[config.mk]
export PLATFORM = asap7
export DESIGN_NAME = vec_runner
export DESIGN_NICKNAME = d
export VERILOG_FILES = /design/src/rtl/test_pkg.sv /design/src/rtl/wait_counter.sv /design/src/rtl/vec_runner.sv
export SDC_FILE = /design/constraint.sdc
export NUM_CORES = 1
export LEC_CHECK = 0
export BUFFER_PORTS_ARGS = -buffer_cell BUFx2_ASAP7_75t_R
export CAP_MARGIN = 20
export CORE_MARGIN = 1
export CORE_UTILIZATION = 28
export CORNER = BC
export CTS_CLUSTER_DIAMETER = 50
export DETAILED_ROUTE_END_ITERATION = 8
export PLACE_DENSITY = 0.64
export SYNTH_ARGS = -nofsm -noshare
export SYNTH_HDL_FRONTEND = slang
export SYNTH_SLANG_ARGS = --single-unit
[constraint.sdc]
# times in ps, capacitances in fF
create_clock -name clk -period 290 [get_ports clk]
set_clock_uncertainty 15 [all_clocks]
set_input_delay 43.5 -clock clk [delete_from_list [all_inputs] [get_ports clk]]
set_output_delay 43.5 -clock clk [all_outputs]
set_load 10 [all_outputs]
[src/rtl/test_pkg.sv]
// Shared definitions for the vector runner: FSM state encoding and the
// width of the latency wait counter.
package test_pkg;

  typedef enum logic [2:0] {
    ST_IDLE  = 3'd0,
    ST_APPLY = 3'd1,
    ST_WAIT  = 3'd2,
    ST_CHECK = 3'd3,
    ST_DONE  = 3'd4
  } state_e;

  // Wide enough for the largest supported DUT latency of 15.
  localparam int CNT_W = 4;

endpackage

[src/rtl/wait_counter.sv]
// Loadable down-counter that paces the WAIT state of vec_runner.
// zero_next is high when the decrement in the current cycle reaches zero.
module wait_counter
  import test_pkg::*;
(
  input  logic             clk,
  input  logic             rst,
  input  logic             load,
  input  logic [CNT_W-1:0] load_val,
  input  logic             dec,
  output logic             zero_next
);

  logic [CNT_W-1:0] count_q, count_d;

  always_comb begin
    count_d = count_q;
    if (load) begin
      count_d = load_val;
    end else if (dec && (count_q != '0)) begin
      count_d = count_q - CNT_W'(1);
    end
  end

  always_ff @(posedge clk) begin
    if (rst) begin
      count_q <= '0;
    end else begin
      count_q <= count_d;
    end
  end

  assign zero_next = (count_q <= CNT_W'(1));

endmodule

[src/rtl/vec_runner.sv]
// Steps through DEPTH ROM vectors, drives each to a DUT with latency LAT,
// compares the response and reports error count, first failing index and pass.
module vec_runner
  import test_pkg::*;
#(
  parameter  int DEPTH = 16,
  parameter  int DW    = 32,
  parameter  int LAT   = 1,
  localparam int AW    = (DEPTH > 1) ? $clog2(DEPTH) : 1,
  localparam int EW    = $clog2(DEPTH + 1)
) (
  input  logic          clk,
  input  logic          rst,
  input  logic          start,
  output logic          finish,
  output logic [AW-1:0] vec_addr,
  input  logic [DW-1:0] vec_stim,
  input  logic [DW-1:0] vec_exp,
  output logic [DW-1:0] dut_in,
  output logic          dut_valid,
  input  logic [DW-1:0] dut_out,
  output logic [EW-1:0] err_cnt,
  output logic          pass,
  output logic [AW-1:0] fail_idx,
  output logic          fail_valid,
  output logic          busy
);

  state_e        state_q, state_d;
  logic [AW-1:0] vec_addr_q, vec_addr_d;
  logic [EW-1:0] err_cnt_q, err_cnt_d;
  logic [AW-1:0] fail_idx_q, fail_idx_d;
  logic          fail_valid_q, fail_valid_d;
  logic          cnt_load, cnt_dec, cnt_zero_next;

  wait_counter u_wait_counter (
    .clk       (clk),
    .rst       (rst),
    .load      (cnt_load),
    .load_val  (CNT_W'(LAT)),
    .dec       (cnt_dec),
    .zero_next (cnt_zero_next)
  );

  always_comb begin
    state_d      = state_q;
    vec_addr_d   = vec_addr_q;
    err_cnt_d    = err_cnt_q;
    fail_idx_d   = fail_idx_q;
    fail_valid_d = fail_valid_q;
    cnt_load     = (state_q == ST_APPLY);
    cnt_dec      = (state_q == ST_WAIT);

    unique case (state_q)
      ST_IDLE: begin
        if (start) begin
          state_d    = ST_APPLY;
          vec_addr_d = '0;
        end
      end
      ST_APPLY: begin
        state_d = (LAT > 0) ? ST_WAIT : ST_CHECK;
      end
      ST_WAIT: begin
        if (cnt_zero_next) begin
          state_d = ST_CHECK;
        end
      end
      ST_CHECK: begin
        if (dut_out != vec_exp) begin
          err_cnt_d = err_cnt_q + EW'(1);
          if (!fail_valid_q) begin
            fail_idx_d   = vec_addr_q;
            fail_valid_d = 1'b1;
          end
        end
        if (vec_addr_q == AW'(DEPTH - 1)) begin
          state_d = ST_DONE;
        end else begin
          vec_addr_d = vec_addr_q + AW'(1);
          state_d    = ST_APPLY;
        end
      end
      ST_DONE: begin
        state_d = ST_DONE;
      end
      default: begin
        state_d = ST_IDLE;
      end
    endcase
  end

  always_ff @(posedge clk) begin
    if (rst) begin
      state_q      <= ST_IDLE;
      vec_addr_q   <= '0;
      err_cnt_q    <= '0;
      fail_idx_q   <= '0;
      fail_valid_q <= 1'b0;
    end else begin
      state_q      <= state_d;
      vec_addr_q   <= vec_addr_d;
      err_cnt_q    <= err_cnt_d;
      fail_idx_q   <= fail_idx_d;
      fail_valid_q <= fail_valid_d;
    end
  end

  // The ROM is read combinationally from the registered address, so the
  // stimulus is simply gated by the registered APPLY state.
  assign dut_valid  = (state_q == ST_APPLY);
  assign dut_in     = dut_valid ? vec_stim : '0;
  assign finish     = (state_q == ST_DONE);
  assign pass       = (state_q == ST_DONE) && (err_cnt_q == '0);
  assign busy       = (state_q == ST_APPLY) || (state_q == ST_WAIT) || (state_q == ST_CHECK);
  assign vec_addr   = vec_addr_q;
  assign err_cnt    = err_cnt_q;
  assign fail_idx   = fail_idx_q;
  assign fail_valid = fail_valid_q;

endmodule
After elaboration in Yosys (flattened, before gate mapping). Cells that the tools add are included.

Add/subtract/negate cells: 3. Magnitude comparators: 1. Equality and inequality tests: 9. Bitwise gates (word level): 1. Multiplexer cells: 10. Reduce and logical (&&, ||, !) cells: 14.

Operators with widths (number): $mux W32 (1); $ne A32 B32 Y1 (1); $pmux W3 S5 (1); $mux W3 (3); $mux W4 (2); $pmux W4 S2 (1); $eq A3 B2 Y1 const B (2); $ne A2 B2 Y1 const B (3); $reduce_and A3 Y1 (2); $add A5 B1 Y5 const B (1); $logic_not A5 Y1 (1); $add A4 B1 Y4 const B (1); $eq A4 B4 Y1 const B (1); $le A4 B1 Y1 const B (1); $reduce_and A2 Y1 (2); $reduce_bool A2 Y1 (2); $reduce_bool A4 Y1 (1); $sub A4 B1 Y4 const B (1); $eq A3 B1 Y1 const B (1); $eq A3 B3 Y1 const B (1); $logic_not A3 Y1 (1); $logic_and A1 B1 Y1 (2); $logic_or A1 B1 Y1 (2); $mux W1 (2); 2 further kinds (2).

Word-level logic and storage cells: 45. Flip-flop bits (word level): 21. Input bits: 99.

Depth between registers and ports, before layout.
Word-level depth: 4. Mapped depth: 7. Depth with buffers taken out: 6.

By module. From an unflattened synthesis, not the netlist that was laid out.

Cell total of the unflattened synthesis: 205. Area, all modules: 25.471 µm².

Modules (own cells, without submodules): vec_runner (times used 1, area each 22.118 µm², sequential area each 4.957 µm², cells each 180); wait_counter (times used 1, area each 3.353 µm², sequential area each 1.166 µm², cells each 25).

Least setup slack after synthesis. Ideal clock, no wire load.

Path kind: register to output. Start: register state_q[0]. End: output port dut_in[22]. Cell stages (with the launch flop): 7. Slack: 57.8 ps. Arrival time: 173.7 ps. Buffers on the path: 3. Path through: DFFHQNx1 > BUFx2 > INVx1 > AND3x1 > BUFx2 > BUFx2 > AND2x2.

Word-level cells in the longest chain between the ends: 2.

Ends and longest elaborated chain: start, declared (RTL line vec_runner.sv:29) `state_e state_q, state_d;`; start signal, assigned (RTL line vec_runner.sv:101) `state_q <= state_d;`; $eq A3 B1 Y1 (RTL line vec_runner.sv:111) `assign dut_valid = (state_q == ST_APPLY);`; net dut_valid (RTL line vec_runner.sv:20) `output logic dut_valid,`; $mux W32 (RTL line vec_runner.sv:112) `assign dut_in = dut_valid ? vec_stim : '0;`; end, declared (RTL line vec_runner.sv:19) `output logic [DW-1:0] dut_in,`.

The timed path passes the listed nets, and every way through them passes these cells.

Worst setup path in the final report.
Start: register state_q[1]. End: output port dut_in[0].

Word-level cells in the longest chain between the ends: 2.

Ends and longest elaborated chain (RTL line): $eq A3 B1 Y1 (vec_runner.sv:111); $mux W32 (vec_runner.sv:112).

Every way passes these cells.

==> impl_metrics.ini <==
[setup_path]
worst_ep_required_time_ps = 232
crit_buf_inv = 2
end_kind = output pin
crit_family = simple AND/OR/NAND/NOR gates
worstPathArrival_ps = 207
cp_max_fo = 28
critPathLaunchType = register
path_cells = AND3x1 > BUFx6f > AND2x2 > BUFx2
slowest_delay_ps = 57
crit_type = reg -> out
crit_path_top_delay_cell = DFFHQNx1

[run]
maxCapViolCount = 0

[timing]
fmax_mhz = 3761
rsz0062_at_grt = no
slew_violations = 0
finalCriticalPeriod_ps = 265.9
hold_viol = 0
setup_slack_ps = 24.09
relSlewSlack_pct = 81.96
setup-tns-final_ps = 0
min_period_over_period_pct = 91.69
finalSetupViolations = 0
whs_ps = 17.50
worst_slew_pin_slew_ps = 57.73

[hold_path]
hold_path_class = in -> reg

[logic_synthesis]
synth_seq_area_share_pct = 24.38
yosysWarnings = 1
synth-seq-cells = 21
synth_area_sq_um = 25.12
avgSynthCellArea_sq_um = 0.1244
syn_inst = 202
syn_nets = 301
synthDistinctLibCells = 28

[clocking]
insertion_delay_ps = 34
clock_sinks = 21
htree_levels = 1
cts_buffer_depth = 2
cts_tree = built
hold_buffers = 0
cts_root_buffer = BUFx2
cts-buffers-inserted = 3
ctsResizeCount = 0
clkTransAtPathRegs_ps = 25
post_cts.repair.setup_buffers = 0

[floorplan]
die_y_microns = 11.47
initial_utilization_pct = 29.12
fp.dieW_microns = 11.47
fp-row-count = 34
pin_count = 149
dieArea_sq_um = 131.6
core_sq_um = 86.26

[placed_design]
placed_cells = 410
gp_congestion = 0.5393
hpwl_microns = 589.4
dpl_cell_area_sq_um = 37.34
place_ws_ps = 46.89
portBuffers = 148

[drt]
ant_nets = 0
routed_wl_microns = 662
drc = 0
num_vias = 2264
wl_m4_microns = 127
drt_pre_antenna_iters = 2
via_per_inst = 5.469
wl_m2_microns = 275
wire_per_inst_microns = 1.599
drtIter0Drc = 32
wl_m3_microns = 235

[grt]
track_usage_pct = 6.089
grt_pass1_vias = 2345
grt_remaining_overflow = 0
grt_max_degree = 29
grt_pass1_wl_mm = 1.070

[power]
switchingPower_uw = 154.8
p_int_uw = 229.1
powerDensity_nw_per_um2 = 10200
seq_power_share_pct = 31.8
p_comb_share_pct = 54.7
switching_share_pct = 40.32
finalPower_uw = 384.0
p_leak_nw = 25.28
ir_drop_uv = 2336
clkPwrFrac_pct = 13.6

[cells_and_area]
synthToLayoutAreaGrowth_pct = 49.80
fill_cells = 454
antenna_cells = 0
post_route_cells_drive_above_1_share_pct = 69.36
final_cell_area_sq_um = 37.63
final_cells = 414
finish.utilization_pct = 43.63
num-nets-final = 446

[outcome]
status = complete, no violations
==> routing by layer <==
| layer | global-route usage [%] | share of wire, % |
|---|---|---|
| M2 | 13.79 | 42 |
| M3 | 9.619 | 35 |
| M4 | 4.809 | 19 |
| M5 | 2.114 | 3.5 |
| M6 | 0 | 0 |
| M7 | 0 | 0 |
==> cells in the mapped netlist, drive strengths merged <==
cell | number | share of area, %
NOR3 | 2 | 1.8
AO21 | 2 | 0.70
AOI211 | 5 | 3.5
AOI21 | 2 | 0.93
OR3 | 3 | 1.1
AND5 | 1 | 0.46
XNOR2 | 32 | 21
OAI21 | 4 | 1.9
OA21 | 15 | 6.1
XOR2 | 2 | 1.3
AND4 | 14 | 5.7
NAND2 | 5 | 1.7
AND3 | 7 | 2.4
AOI22 | 1 | 0.58
INV | 23 | 4.0
NAND3 | 1 | 0.64
NOR2 | 7 | 2.4
DFFHQN | 21 | 24
AND2 | 34 | 12
BUF | 11 | 3.5
OR4 | 5 | 2.0
OR5 | 2 | 0.93
OA211 | 3 | 1.4
==> layout by cell type, fill, tap and decap left out <==
cell type	Yosys	final
AND2x2	34	34
AND3x1	7	7
AND4x1	13	13
AND4x2	1	1
AND5x1	1	1
AO21x1	2	2
AOI211x1	5	5
AOI21x1	2	2
AOI22x1	1	1
BUFx2	10	152
BUFx3	0	2
BUFx6f	1	1
DFFHQNx1	21	21
INVx1	23	23
NAND2x1	5	5
NAND3x1	1	1
NOR2x1	7	7
NOR3x1	1	1
NOR3x2	1	1
OA211x2	3	3
OA21x2	15	15
OAI21x1	4	4
OR3x1	2	2
OR3x2	1	1
OR4x1	5	5
OR5x1	2	2
XNOR2x1	4	4
XNOR2x2	28	28
XOR2x2	2	2
==> power by group through the flow <==
stage | combinational (mW) | clock [mW] | sequential [mW]
after global routing | 0.217 | 0.0552 | 0.122
after global placement | 0.210 | 0 | 0.126
final | 0.210 | 0.0520 | 0.122
after detailed placement | 0.211 | 0 | 0.126
after CTS | 0.211 | 0.0529 | 0.122
after floorplan | 0.156 | 0 | 0.124
==> worst paths after layout <==
path                             start                        end  slack (ps)  cells after the start
min                                rst                vec_addr[1]          18                      2
min reg2reg  u_wait_counter.count_q[3]  u_wait_counter.count_q[3]          30                      2
max                         state_q[1]                  dut_in[0]          24                      4
max reg2reg                 state_q[2]                 err_cnt[4]          82                      6
==> kinds of logic (layout without fill, tap and decap cells) <==
family / count (synthesis) / count (layout) / synth area share [%]
AOI/OAI and AO/OA: 32 / 32 / 15.03
and+or+nand+nor: 81 / 81 / 31.17
DFF: 21 / 21 / 24.38
buffers and inverters: 34 / 178 / 7.487
xor gates and xnor gates: 34 / 34 / 21.94
==> registers in the layout (all words and copies together) (netlist names) <==
name	flops
err_cnt	5
fail_idx	4
fail_valid	1
state_q	3
u_wait_counter.count_q	4
vec_addr	4
==> layout make-up <==
class                   count  area (sq um)  share of cell area [%]
inverters                  23         1.006                   2.673
multi-input cells         147         17.12                   45.49
clock buffers               4        0.2916                  0.7749
repair buffers            151         11.11                   29.52
well taps                  68         1.983                   5.269
flip-flops and latches     21         6.124                   16.27
Note: power is estimated with default switching activity, not from simulation.
